## config.mk

```make
export PLATFORM = ihp-sg13g2
export DESIGN_NAME = instruction_fetch_unit
export DESIGN_NICKNAME = d
export VERILOG_FILES = /design/src/rtl/instruction_fetch_unit_pkg.sv /design/src/rtl/instruction_fetch_unit_fetch_program_counter.sv /design/src/rtl/instruction_fetch_unit.sv
export SDC_FILE = /design/constraint.sdc
export NUM_CORES = 1
export LEC_CHECK = 0
export ABC_AREA = 0
export BUFFER_PORTS_ARGS = -buffer_cell sg13g2_buf_2
export CORE_MARGIN = 17
export CORE_UTILIZATION = 56
export DETAILED_ROUTE_END_ITERATION = 12
export MAX_ROUTING_LAYER = Metal4
export PLACE_DENSITY = 0.87
export SETUP_SLACK_MARGIN = 0.3
export SLEW_MARGIN = 20
export SYNTH_ARGS = -nofsm -noshare
export SYNTH_HDL_FRONTEND = slang
export SYNTH_SLANG_ARGS = --single-unit
```

## constraint.sdc

```tcl
create_clock -name clock -period 1.9 [get_ports clock]
set_input_delay 0.19 -clock clock [delete_from_list [all_inputs] [get_ports clock]]
set_output_delay 0.19 -clock clock [all_outputs]
set_load 0.05 [all_outputs]
```

## src/rtl/instruction_fetch_unit_pkg.sv

```systemverilog
// Shared JZJCoreF fetch-stage types and constants.
// The HALT state exists only when JZJCOREF_FETCH_MISALIGN_TRAP_EN is defined.
package JZJCoreFTypes;

  localparam int unsigned XLEN = 32;
  localparam logic [XLEN-1:0] NOP_INSTRUCTION = 32'h00000013;

`ifdef JZJCOREF_FETCH_MISALIGN_TRAP_EN
  typedef enum logic [1:0] {FETCH, WAIT_DISCARD, PRESENT, HALT} FetchState_t;
`else
  typedef enum logic [1:0] {FETCH, WAIT_DISCARD, PRESENT} FetchState_t;
`endif

endpackage

```

## src/rtl/instruction_fetch_unit_fetch_program_counter.sv

```systemverilog
// Program counter: redirect load, +4 increment, alignment masking.
// Low target bits are kept only when JZJCOREF_FETCH_MISALIGN_TRAP_EN is defined.
module fetch_program_counter
  import JZJCoreFTypes::*;
#(
  parameter logic [XLEN-1:0] RESET_VECTOR = 32'h00000000
) (
  input  logic            clock,
  input  logic            reset,
  input  logic            load,
  input  logic            increment,
  input  logic [XLEN-1:0] redirectAddress,
  output logic [XLEN-1:0] pc
);

  logic [XLEN-1:0] target;

`ifdef JZJCOREF_FETCH_MISALIGN_TRAP_EN
  assign target = redirectAddress;
`else
  assign target = redirectAddress & ~XLEN'(3);
`endif

  // Redirect wins over increment; increment wraps naturally at 2^32.
  always_ff @(posedge clock or negedge reset) begin
    if (!reset) begin
      pc <= RESET_VECTOR;
    end else if (load) begin
      pc <= target;
    end else if (increment) begin
      pc <= pc + XLEN'(4);
    end
  end

endmodule

```

## src/rtl/instruction_fetch_unit.sv

```systemverilog
// JZJCoreF fetch stage: owns the PC, fetches over req/valid, presents over valid/accept.
// Optional misaligned-redirect trap: JZJCOREF_FETCH_MISALIGN_TRAP_EN.
module instruction_fetch_unit
  import JZJCoreFTypes::*;
#(
  parameter logic [XLEN-1:0] RESET_VECTOR = 32'h00000000
) (
  input  logic            clock,
  input  logic            reset,
  output logic            fetchRequest,
  output logic [XLEN-1:0] fetchAddress,
  input  logic            fetchValid,
  input  logic [XLEN-1:0] fetchData,
  output logic            instructionValid,
  input  logic            instructionAccept,
  output logic [XLEN-1:0] instruction,
  output logic [XLEN-1:0] pcOfInstruction,
  output logic [XLEN-1:0] immediateU,
  input  logic            pcRedirect,
  input  logic [XLEN-1:0] redirectAddress
`ifdef JZJCOREF_FETCH_MISALIGN_TRAP_EN
  ,
  output logic            misalignedFault
`endif
);

  FetchState_t     state;
  FetchState_t     redirectState;
  FetchState_t     drainState;
  logic [XLEN-1:0] staleAddr;
  logic [XLEN-1:0] pc;
  logic            pcLoad;
  logic            pcIncrement;

  fetch_program_counter #(.RESET_VECTOR(RESET_VECTOR)) programCounter (
    .clock          (clock),
    .reset          (reset),
    .load           (pcLoad),
    .increment      (pcIncrement),
    .redirectAddress(redirectAddress),
    .pc             (pc)
  );

`ifdef JZJCOREF_FETCH_MISALIGN_TRAP_EN
  logic trapNow;
  logic haltPending;

  assign trapNow = pcRedirect && (redirectAddress[1:0] != 2'b00) && (state != HALT);

  // Fault is sticky until reset; haltPending remembers a trap seen while draining.
  always_ff @(posedge clock or negedge reset) begin
    if (!reset) begin
      misalignedFault <= 1'b0;
      haltPending     <= 1'b0;
    end else if (trapNow) begin
      misalignedFault <= 1'b1;
      haltPending     <= 1'b1;
    end
  end
`endif

  // Memory-side outputs and PC strobes; the request drops as soon as reset asserts.
  always_comb begin
    fetchRequest  = reset && ((state == FETCH) || (state == WAIT_DISCARD));
    fetchAddress  = (state == WAIT_DISCARD) ? staleAddr : pc;
    pcLoad        = pcRedirect;
    pcIncrement   = (state == PRESENT) && instructionAccept && !pcRedirect;
    redirectState = FETCH;
    drainState    = FETCH;
`ifdef JZJCOREF_FETCH_MISALIGN_TRAP_EN
    if (trapNow) redirectState = HALT;
    if (trapNow || haltPending) drainState = HALT;
`endif
  end

  always_ff @(posedge clock or negedge reset) begin
    if (!reset) begin
      state            <= FETCH;
      staleAddr        <= RESET_VECTOR;
      instructionValid <= 1'b0;
      instruction      <= NOP_INSTRUCTION;
      immediateU       <= '0;
      pcOfInstruction  <= RESET_VECTOR;
    end else begin
      case (state)
        FETCH: begin
          if (pcRedirect) begin
            if (fetchValid) begin
              state <= redirectState;
            end else begin
              // Keep the address stable under the live request until it drains.
              staleAddr <= pc;
              state     <= WAIT_DISCARD;
            end
          end else if (fetchValid) begin
            instruction      <= fetchData;
            immediateU       <= {fetchData[31:12], 12'b0};
            pcOfInstruction  <= pc;
            instructionValid <= 1'b1;
            state            <= PRESENT;
          end
        end
        WAIT_DISCARD: begin
          if (fetchValid) state <= drainState;
        end
        PRESENT: begin
          if (pcRedirect) begin
            instructionValid <= 1'b0;
            state            <= redirectState;
          end else if (instructionAccept) begin
            instructionValid <= 1'b0;
            state            <= FETCH;
          end
        end
        default: begin
          instructionValid <= 1'b0;
`ifdef JZJCOREF_FETCH_MISALIGN_TRAP_EN
          state <= HALT;
`else
          state <= FETCH;
`endif
        end
      endcase
    end
  end

endmodule

```

---- After elaboration in Yosys (flattened, before gate mapping) ----
Index checks and enable logic that the tools add are counted.
cells by class
  add/sub/neg operators ................... 1
  $mul .................................... 0
  divide/modulo/power cells ............... 0
  order comparisons ....................... 0
  equality and inequality tests ........... 7
  shift-type cells ........................ 0
  muxes and demuxes ....................... 15
  bitwise logic cells ..................... 3
  reductions and logical operators ........ 11
operator list
  kind                                           count
  two-way mux 32 bit                             3
  adder 32 x 3 -> 32 bit, second input constant  1
  two-way mux 2 bit                              5
  AND reduction 3 bit                            3
  inequality test 2 bit, second input constant   3
  inequality test 3 bit, second input constant   2
  case mux 2 bit (3 select lines)                1
  two-way mux 1 bit                              5
  AND reduction 4 bit                            1
  logical AND 1 bit                              3
  NOT 1 bit                                      3
  case mux 1 bit (3 select lines)                1
  == test 2 x 1 -> 1 bit, second input constant  1
  == test 2 bit, second input constant           1
  zero test 2 bit                                1
  nonzero test 2 bit                             1
  zero test 1 bit                                1
  logical OR 1 bit                               1
storage, ports and cells
  register bits after elaboration ......... 151
  latch bits .............................. 0
  bits in writable memories ............... 0
  ROM bits ................................ 0
  input bits .............................. 69
  output and inout bits ................... 130
  memories kept ........................... 0

---- Logic depth before layout (Yosys ltp) ----
Gate-level depths: netlist of the first run.
  word-level depth ........................ 5
  gate-level depth with buffers ........... 8

---- Modules after synthesis ----
A second synthesis of the first run with hierarchy kept.
unflattened totals
  cells, all modules ...................... 477
  area, all modules ....................... 10752.1 sq um
modules (own cells, without submodules)
  module                  times used  cells each  area each (sq um)  sequential area each (sq um)
  instruction_fetch_unit  1           294         7754.7             4849.9
  fetch_program_counter   1           183         2997.4             1469.7

---- Worst setup path before layout of the first run ----
Ideal clock, no wire load.
  path type ............................... register to register
  from .................................... register programCounter.pc[5]
  to ...................................... register programCounter.pc[26]
  setup time .............................. 0.128 ns
  arrival time ............................ 1.126 ns
  required time ........................... 1.772 ns
  slack ................................... 0.646 ns
  cell stages (with the launch flop) ...... 8
  buffers on the path ..................... 2
  clock period less this slack ............ 1.254 ns
  cells stage by stage .................... dfrbpq_1 buf_16 nand4_1 nor4_2 buf_8 nand4_1 xor2_1 o21ai_1
on the way
  word-level cells in the longest chain between the ends .. 3
RTL lines
  element                 RTL line                                            source
  start, declared         instruction_fetch_unit_fetch_program_counter.sv:13  output logic [XLEN-1:0] pc
  start signal, assigned  instruction_fetch_unit_fetch_program_counter.sv:29  pc <= target;
  start signal, assigned  instruction_fetch_unit_fetch_program_counter.sv:31  pc <= pc + XLEN'(4);
  adder 32 x 3 -> 32 bit  instruction_fetch_unit_fetch_program_counter.sv:31
  two-way mux 32 bit      instruction_fetch_unit_fetch_program_counter.sv:30  end else if (increment) begin
  two-way mux 32 bit      instruction_fetch_unit_fetch_program_counter.sv:28  end else if (load) begin
Every way passes these cells. The select of a mux whose other input is x is not followed.
A chain may end at the register's enable or synchronous reset.

---- Worst setup path in the final report of the first run ----
  from .................................... register state[0]
  to ...................................... output port fetchAddress[28]
on the way
  word-level cells in the longest chain between the ends .. 2
RTL lines
  element                 RTL line                       source
  start, declared         instruction_fetch_unit.sv:27   FetchState_t state;
  start signal, assigned  instruction_fetch_unit.sv:89   state <= redirectState;
  start signal, assigned  instruction_fetch_unit.sv:104  if (fetchValid) state <= drainState;
  start signal, assigned  instruction_fetch_unit.sv:109  state <= redirectState;
  == test 2 x 1 -> 1 bit  instruction_fetch_unit.sv:65   fetchAddress = (state == WAIT_DISCARD) ? staleAddr : pc;
  two-way mux 32 bit      instruction_fetch_unit.sv:65
  end, declared           instruction_fetch_unit.sv:11   output logic [XLEN-1:0] fetchAddress,
Every way passes these cells.

==> results of run 1 <==
==> critical path: cells and delay by family, from the launching register on <==
kind	cells	cell delay, ps
AOI/OAI and AO/OA	1	110
buffers and inverters	3	440
DFF	1	200
and+or+nand+nor	2	300
==> logic make-up (layout without fill, tap and decap cells) <==
group,after synthesis,in the layout,share of synthesized area [%]
other,1,16,0.0673
muxes,113,113,19.1
AOI/OAI and AO/OA,43,43,3.62
buffers and inverters,91,383,8.25
DFF,125,125,56.8
and+or+nand+nor,99,99,8.16
xor gates and xnor gates,30,30,4.04
==> routing by layer <==
metal / wire, um / track usage, %
Metal2: 14300 / 29.1
Metal5: 0 / -
Metal3: 11600 / 17.0
Metal4: 1440 / 0.645
==> stage by stage <==
stage	power, W	utilization, %	setup WS [ps]	hold slack [ps]	instances
2_1_floorplan	0.00628	-	646	263	517
3_3_place_gp	0.00686	64.6	393	272	677
3_5_place_dp	0.00692	64.6	359	276	677
4_1_cts	0.00903	75.2	294	25.8	794
5_1_grt	0.00951	76.5	161	70.8	809
6_report	0.00924	76.5	237	82.2	809
==> worst max-delay path by stage <==
stage,from,to,cells past startpoint,slack [ps]
global placement,programCounter.pc[5],programCounter.pc[30],7,390
finish,state[0],fetchAddress[28],6,240
detailed placement,programCounter.pc[5],programCounter.pc[23],7,360
CTS,state[0],fetchAddress[17],5,290
global route,state[0],fetchAddress[28],6,160
floorplan,programCounter.pc[5],programCounter.pc[26],7,650
==> flip-flops by register name, summed over array words and instances (netlist names) <==
register / cells
staleAddr: 30
programCounter.pc: 30
pcOfInstruction: 30
instruction: 31
immediateU: 1
instructionValid: 1
state: 2
==> power by group through the flow <==
stage / Combinational, W / Clock (W) / Sequential, W
finish: 0.00249 / 0.00210 / 0.00466
global route: 0.00258 / 0.00222 / 0.00470
CTS: 0.00238 / 0.00203 / 0.00462
detailed placement: 0.00227 / 0 / 0.00465
global placement: 0.00225 / 0 / 0.00461
floorplan: 0.00112 / 0 / 0.00516
==> cell type report <==
class,instances,share of cell area (%)
Sequential cell,125,42.6
Multi-Input combinational cell,285,26.3
Timing Repair Buffer,323,23.9
Clock buffer,49,5.95
Tie cell,16,0.807
Inverter,8,0.315
Clock inverter,3,0.114
==> cell usage after synthesis (6+ instances only) <==
cell type and number:
nand3_1 8, and2_1 6, nand4_1 16, buf_8 10, dfrbpq_1 125, buf_1 59
xor2_1 22, mux2_1 110, o21ai_1 42, inv_1 7, nand2_1 48, buf_2 10
xnor2_1 8
==> timing repair <==
action,4_1_cts,5_1_grt
hold buffers,65,0
gates cloned,0,0
setup buffers,0,15
resized for setup,13,25
setup endpoints to repair,21,31
endpoints found under the hold margin,64,0
pin swaps,0,2
==> placed cells by master (no fill, tap or decap), drive strengths merged <==
cell type | Yosys | routed
xnor2 | 8 | 8
mux2 | 113 | 113
and3 | 2 | 2
nor2 | 5 | 5
dlygate4sd3 | 0 | 65
xor2 | 22 | 22
inv | 8 | 11
nand4 | 16 | 16
o21ai | 42 | 42
nor4 | 3 | 3
and2 | 6 | 6
a21oi | 1 | 1
dfrbpq | 125 | 125
nor2b | 3 | 3
nand3b | 2 | 2
nand2 | 48 | 48
nand3 | 8 | 8
buf | 82 | 307
tielo | 1 | 16
nor3 | 4 | 4
and4 | 2 | 2
==> results.json, run 1 <==
{
  "die-area_mm2": 0.0298,
  "outcome": "complete, but fails checks",
  "p_sw_w": 0.00274,
  "p_sw_share_pct": 29.6,
  "root_buffer": "buf_4",
  "drc": 0,
  "drive_gt1_share_pct": 31.4,
  "tapCellCount": 0,
  "clock.fmax_mhz": 601,
  "register_area_mm2": 0.00613,
  "synth_top_area_share_pct": 56.8,
  "p_int_w": 0.00651,
  "final_area_mm2": 0.0144,
  "portBuffers": 180,
  "crit_required_ps": 1710,
  "finalWirelength_um": 27300,
  "start_util_pct": 57.3,
  "tritoncts": "done",
  "pin_count": 199,
  "via_per_inst": 6.16,
  "holdCritPathClass": "input port to register",
  "drv_fanout": 1,
  "synth_area_leaders": "dfrbpq_1, mux2_1, buf_1",
  "synth_ff_type": "dfrbpq_1",
  "grt_max_degree": 17,
  "skew_ps": 13.2,
  "yosysSeqAreaShare_pct": 56.8,
  "clk_latency_ps": 430,
  "slew_viol_final": 0,
  "drt_iter0_drc": 279,
  "r2r_cells": 7,
  "setup_tns_ps": 0,
  "synth_warnings": 1,
  "htreeDepth": 5,
  "hold_viol_final": 0,
  "grt.total_usage_pct": 15.7,
  "dp_hpwl_um": 16400,
  "hold_end": "instructionValid",
  "core_mm2": 0.0188,
  "combPwrFrac_pct": 26.9,
  "multiInputGateArea_mm2": 0.00378,
  "netlist_area_mm2": 0.0108,
  "grt_pass1_vias": 5184,
  "max_slew.worst_pin.slew_ps": 359,
  "critPathMaxFanout": 7,
  "p_seq_share_pct": 50.4,
  "nNetsFinal": 877,
  "worst_setup_path_start_kind": "register",
  "rsz0062_at_grt": "yes",
  "r2r-start": "programCounter.pc[5]",
  "std_cell_rows": 36,
  "cts.sinks": 125,
  "antenna_cells": 0,
  "grt_pass1_wl_um": 38100,
  "first_pass_iters": 4,
  "synth_top_cell_by_area": "dfrbpq_1",
  "slowest_stage": "dfrbpq_2",
  "synth_cells": 502,
  "crit_arrival_ps": 1470,
  "setup_viol": 0,
  "relSlewSlack_pct": 85.7,
  "post_dp_cell_area_mm2": 0.0122,
  "area_growth_pct": 33.4,
  "numCtsBuffers": 49,
  "critPathKind": "register to primary output",
  "gp_congestion": 0.698,
  "fillers": 704,
  "die_w_um": 173,
  "drv_cap": 0,
  "synth-seq-cells": 125,
  "cts_buffer_depth": 3,
  "power_density_mw_per_mm2": 642,
  "crit_path_max_incr_delay_ps": 200,
  "hold_start": "instructionAccept",
  "grt-ovfl-total": 0,
  "avgSynthCellArea_um2": 21.5,
  "worstPathCellList": "nor2b_2, buf_8, buf_2, nand2_1, o21ai_1, buf_4",
  "antenna_found_initial": 0,
  "critPathCaptureType": "primary output",
  "regToRegSetupSlack_ps": 410,
  "power.leakage_nw": 416,
  "vias": 4981,
  "ant_nets": 0,
  "cts.clk_slew.worst_paths_ps": 40,
  "p_clk_share_pct": 22.7,
  "post_drt_wl_per_cell_um": 33.7,
  "fp.dieH_um": 173,
  "fin_crit_ps": 1660,
  "whs_path_depth": 4,
  "synth_cell_type_count": 29,
  "fin_crit_sh_pct": 87.5,
  "violations": "max-fanout violations",
  "peakVddDrop_mv": 6.65,
  "r2r_end": "programCounter.pc[16]"
}
Note: power is estimated with default switching activity, not from simulation.
==> inputs of run 2 (changes only) <==
--- a/config.mk
+++ b/config.mk
@@ -7,6 +7,7 @@
 export LEC_CHECK = 0
 export ABC_AREA = 0
 export BUFFER_PORTS_ARGS = -buffer_cell sg13g2_buf_2
+export CORE_ASPECT_RATIO = 0.6
 export CORE_MARGIN = 17
 export CORE_UTILIZATION = 56
 export DETAILED_ROUTE_END_ITERATION = 12
==> run 2 against run 1 <==
Net effect: the flow still finishes with violations (max-fanout violations); first-iteration DRC count grew 2.9%; flip-flop and latch count did not move; cell area barely moved; cell count fell by 4.7%; worst setup slack improved by 120 ps; routed wire length is 11% lower; utilization grew 2.4 points; sequential share of layout area is essentially flat; clock power is 66% higher; sequential power about the same; critical endpoint is now fetchAddress[11].
==> results.json, run 2 (same netlist as run 1, synthesis figures left out) <==
{
  "outcome": "complete, but fails checks",
  "violations": "max-fanout violations",
  "crit_arrival_ps": 1350,
  "antenna_cells": 0,
  "grt_pass1_wl_um": 35600,
  "tapCellCount": 0,
  "grt_max_degree": 17,
  "critPathMaxFanout": 8,
  "fin_crit_ps": 1540,
  "start_util_pct": 59.2,
  "first_pass_iters": 4,
  "final_area_mm2": 0.0144,
  "portBuffers": 180,
  "layout.cells.non_filler": 771,
  "vias": 4531,
  "skew_ps": 14.0,
  "mostFrequentLayoutCells": "buf_2, dfrbpq_1, mux2_1",
  "relSlewSlack_pct": 81.8,
  "pin_count": 199,
  "drv_cap": 0,
  "setup_viol": 0,
  "nNetsFinal": 839,
  "htreeDepth": 5,
  "fillers": 651,
  "r2r_end": "programCounter.pc[23]",
  "post_drt_wl_per_cell_um": 31.6,
  "cts_buffer_depth": 3,
  "drive_gt1_share_pct": 32.7,
  "r2r-start": "programCounter.pc[12]",
  "power_density_mw_per_mm2": 729,
  "peakVddDrop_mv": 13.3,
  "die-area_mm2": 0.0302,
  "ant_nets": 0,
  "die_w_um": 213,
  "metal4WireLength_um": 388,
  "grt-ovfl-total": 0,
  "holdCritPathClass": "input port to register",
  "final_common_cell": "buf_2",
  "cts.clk_slew.worst_paths_ps": 20,
  "std_cell_rows": 27,
  "fp.dieH_um": 141,
  "drt_iter0_drc": 287,
  "power.leakage_nw": 385,
  "crit_required_ps": 1710,
  "top_layer": "Metal4",
  "tritoncts": "done",
  "post_dp_cell_area_mm2": 0.0121,
  "cts.sinks": 125,
  "clk_latency_ps": 370,
  "dp_cells": 674,
  "critPathKind": "register to primary output",
  "setup_tns_ps": 0,
  "wl_metal3_um": 10600,
  "worst_setup_path_start_kind": "register",
  "area_growth_pct": 33.3,
  "clock.fmax_mhz": 649,
  "top_register": "instruction",
  "hold_end": "programCounter.pc[31]",
  "fin_crit_sh_pct": 81.1,
  "drc": 0,
  "finalWirelength_um": 24400,
  "grt_pass1_vias": 4835,
  "largest_register_ffs": 31,
  "critPathCaptureType": "primary output",
  "root_buffer": "buf_8",
  "hold_viol_final": 0,
  "max_slew.worst_pin.slew_ps": 457,
  "dp_hpwl_um": 17400,
  "drv_fanout": 1,
  "slew_viol_final": 0,
  "via_per_inst": 5.88,
  "hold_start": "redirectAddress[31]",
  "core_mm2": 0.0182,
  "rsz0062_at_grt": "yes",
  "gp_congestion": 0.671,
  "wirelength_metal2_um": 13400,
  "antenna_found_initial": 0,
  "numCtsBuffers": 49,
  "whs_path_depth": 3,
  "r2r_cells": 8,
  "grt.total_usage_pct": 14.4,
  "regToRegSetupSlack_ps": 380
}
[run 2: cell types whose count changed in the layout (fill, tap and decap cells not counted), moves of 13 or more]
cell,before,now
buf_1,64,51
buf_16,0,16
buf_2,170,190
buf_4,54,5
buf_8,19,33
dlygate4sd3_1,65,39
[run 2: metrics by stage]
stage                     power [W]  util [%]  setup WS, ps  hold WS [ps]
after floorplan             0.00628         -           646           263
after global placement      0.00687      66.6           433           273
after detailed placement    0.00693      66.6           385           281
after CTS                    0.0105      77.7           302        0.0349
after global routing         0.0108      78.9           258          1.46
final                        0.0105      78.9           360          8.42
[run 2: final cells by class]
cell class	count	area [um2]	share of cell area, %
sequential	125	6130	42.6
multi-input combinational	285	3760	26.2
timing repair buffer	285	2800	19.5
clock buffer	49	1500	10.5
tie	16	116	0.808
inverter	8	45.4	0.316
clock inverter	3	16.3	0.114
[run 2: layer usage]
layer / GRT usage [%] / up-vias
Metal5: - / -
Metal1: - / 2291
Metal4: 0.0599 / 0
Metal2: 26.1 / 2172
Metal3: 16.5 / 68
[run 2: timing repair]
item | CTS | global route
pin swaps | 0 | 3
hold buffers | 30 | 9
gates resized for setup | 2 | 8
setup endpoints to repair | 26 | 31
setup buffers | 1 | 5
cloned | 0 | 0
endpoints found under the hold margin | 30 | 9
[run 2: critical path: stages (launching register included)]
cell and delay [ps]:
dfrbpq_1 200, nor2b_2 150, buf_2 110, buf_2 150
mux2_1 220, buf_2 160
[run 2: worst max path at each step]
stage	from	cells after the start	slack [ps]	endpoint
detailed placement	programCounter.pc[10]	7	390	programCounter.pc[20]
global route	programCounter.pc[11]	8	260	programCounter.pc[23]
floorplan	programCounter.pc[5]	7	650	programCounter.pc[26]
CTS	state[0]	5	300	fetchAddress[3]
finish	state[0]	5	360	fetchAddress[11]
global placement	programCounter.pc[10]	7	430	programCounter.pc[23]
[run 2: power breakdown]
part           internal (W)  switching, W  total, W
clock network       0.00249      0.000985   0.00348
logic              0.000825       0.00154   0.00236
registers           0.00437      0.000280   0.00465
==> inputs of run 3 (changes only) <==
--- a/config.mk
+++ b/config.mk
@@ -9,10 +9,10 @@
 export BUFFER_PORTS_ARGS = -buffer_cell sg13g2_buf_2
 export CORE_ASPECT_RATIO = 0.6
 export CORE_MARGIN = 17
-export CORE_UTILIZATION = 56
+export CORE_UTILIZATION = 47
 export DETAILED_ROUTE_END_ITERATION = 12
 export MAX_ROUTING_LAYER = Metal4
-export PLACE_DENSITY = 0.87
+export PLACE_DENSITY = 0.78
 export SETUP_SLACK_MARGIN = 0.3
 export SLEW_MARGIN = 20
 export SYNTH_ARGS = -nofsm -noshare
==> constraint.sdc (replaced) <==
create_clock -name clock -period 1.31 [get_ports clock]
set_input_delay 0.131 -clock clock [delete_from_list [all_inputs] [get_ports clock]]
set_output_delay 0.131 -clock clock [all_outputs]
set_load 0.05 [all_outputs]
==> run 3 against run 2 <==
Net effect: the flow finishes with violations (max-fanout violations, negative setup slack); total power is 51% higher; cell area up 17%; cell count increased by 11%; flip-flop and latch count did not move; worst hold slack better by 91 ps; critical path depth increased by 1; clock power is 45% higher; register-to-register slack got worse by 440 ps; largest cell class unchanged; sequential share of layout area is 6.0 points lower; die area rose by 15%; critical path type unchanged; count of clock-buffer cells in the layout grew 1.
==> results.json, run 3 (same netlist as run 1, synthesis figures left out) <==
{
  "critPathCaptureType": "primary output",
  "cts_buffer_depth": 3,
  "top_register": "instruction",
  "drc": 0,
  "outcome": "complete, but fails checks",
  "clk_latency_ps": 360,
  "fin_crit_sh_pct": 105,
  "dp_slack_ps": 8.42,
  "holdCritPathClass": "input port to register",
  "gp_congestion": 0.653,
  "crit_start": "state[1]",
  "grt_pass1_wl_um": 40100,
  "final_common_cell": "buf_2",
  "numCtsBuffers": 49,
  "fin_util_pct": 75.9,
  "start_util_pct": 48.8,
  "portBuffers": 180,
  "tapCellCount": 0,
  "rsz0062_at_grt": "yes",
  "critPathMaxFanout": 7,
  "crit_path_max_incr_delay_ps": 190,
  "grt.total_usage_pct": 13.8,
  "antenna_cells": 0,
  "clock.fmax_mhz": 730,
  "cts.sinks": 125,
  "crit_required_ps": 1180,
  "std_cell_rows": 30,
  "peakVddDrop_mv": 12.1,
  "power.leakage_nw": 544,
  "max_slew.worst_pin.slew_ps": 242,
  "root_buffer": "buf_8",
  "r2r-start": "state[0]",
  "drv_fanout": 1,
  "first_pass_iters": 4,
  "drive_gt1_share_pct": 37.6,
  "tritoncts": "done",
  "antenna_found_initial": 0,
  "vias": 4963,
  "cp_top_family": "buffers and inverters",
  "cts.clk_slew.worst_paths_ps": 30,
  "grt_max_degree": 17,
  "setup_viol": 36,
  "mostFrequentLayoutCells": "buf_2, dfrbpq_1, mux2_1",
  "post_drt_wl_per_cell_um": 32.0,
  "hold_start": "instructionAccept",
  "crit_path_frequent_cell": "buf_8",
  "slew_viol_final": 0,
  "path_buf_inv": 4,
  "crit_arrival_ps": 1240,
  "fillers": 778,
  "worst_setup_path_start_kind": "register",
  "skew_ps": 8.94,
  "hold-worst-slack_ps": 99.0,
  "fp.dieH_um": 151,
  "violations": "max-fanout violations, negative setup slack",
  "core_mm2": 0.0221,
  "fin_crit_ps": 1370,
  "largest_register_ffs": 31,
  "slowest_stage": "dfrbpq_2",
  "grt-ovfl-total": 0,
  "worstPathCellList": "buf_8, nor2b_2, buf_8, buf_16, mux2_2, buf_8",
  "finalPower_w": 0.0158,
  "critPathKind": "register to primary output",
  "drt_iter0_drc": 303,
  "finalWirelength_um": 27500,
  "ant_nets": 0,
  "dp_hpwl_um": 18100,
  "setup_tns_ps": -1230,
  "via_per_inst": 5.78,
  "die-area_mm2": 0.0347,
  "pin_count": 199,
  "die_w_um": 230,
  "nNetsFinal": 926,
  "hold_viol_final": 0,
  "drv_cap": 0,
  "area_growth_pct": 55.6,
  "grt_pass1_vias": 5297,
  "power_density_mw_per_mm2": 943,
  "relSlewSlack_pct": 90.4,
  "regToRegSetupSlack_ps": -60,
  "fin_ws_ps": -59.3,
  "htreeDepth": 5
}
[run 3: timing repair]
item                                    4_1_cts  5_1_grt
setup buffers                                30        7
endpoints found under the setup margin      137      154
hold buffers                                 67        0
pin swaps                                    23       13
gates cloned                                  0        0
resized for setup                           137       37
hold endpoints to repair                     64        0
[run 3: metal layers]
layer	track usage (%)	routed length, um	vias to the layer above
Metal5	-	0	-
Metal3	15.2	10900	116
Metal2	25.9	15900	2363
Metal4	0.0493	747	0
Metal1	-	-	2484
[run 3: worst paths after layout]
path | endpoint | depth (start not counted)
worst min register to register | pcOfInstruction[28] | 2
worst min-delay path | instructionValid | 4
max in group asynchronous | pcOfInstruction[13] | 3
worst max register to register | programCounter.pc[12] | 8
min in group asynchronous | programCounter.pc[27] | 2
worst max-delay path | fetchAddress[31] | 6
[run 3: tightest hold or removal path, delay by kind of cell]
family / cells / cell delay [ps]
and+or+nand+nor: 1 / 60
buffers and inverters: 1 / 70
AOI/OAI and AO/OA: 2 / 160
[run 3: stage by stage]
stage / instance area, um2 / cells
floorplan: 11000 / 517
global placement: 12400 / 702
detailed placement: 12400 / 702
CTS: 16400 / 852
global route: 16800 / 859
finish: 16800 / 859
[run 3: final cells by class]
cell class | count | area (um2) | share of cell area [%]
multi-input combinational | 285 | 3830 | 22.8
timing repair buffer | 372 | 5120 | 30.5
inverter | 8 | 45.4 | 0.270
sequential | 125 | 6130 | 36.6
clock buffer | 50 | 1510 | 9.01
clock inverter | 3 | 16.3 | 0.0974
tie | 16 | 116 | 0.692
[run 3: report_power, final]
part / switching (W) / total (W) / internal [W]
logic: 0.00239 / 0.00405 / 0.00166
clock network: 0.00144 / 0.00506 / 0.00363
registers: 0.000379 / 0.00671 / 0.00634
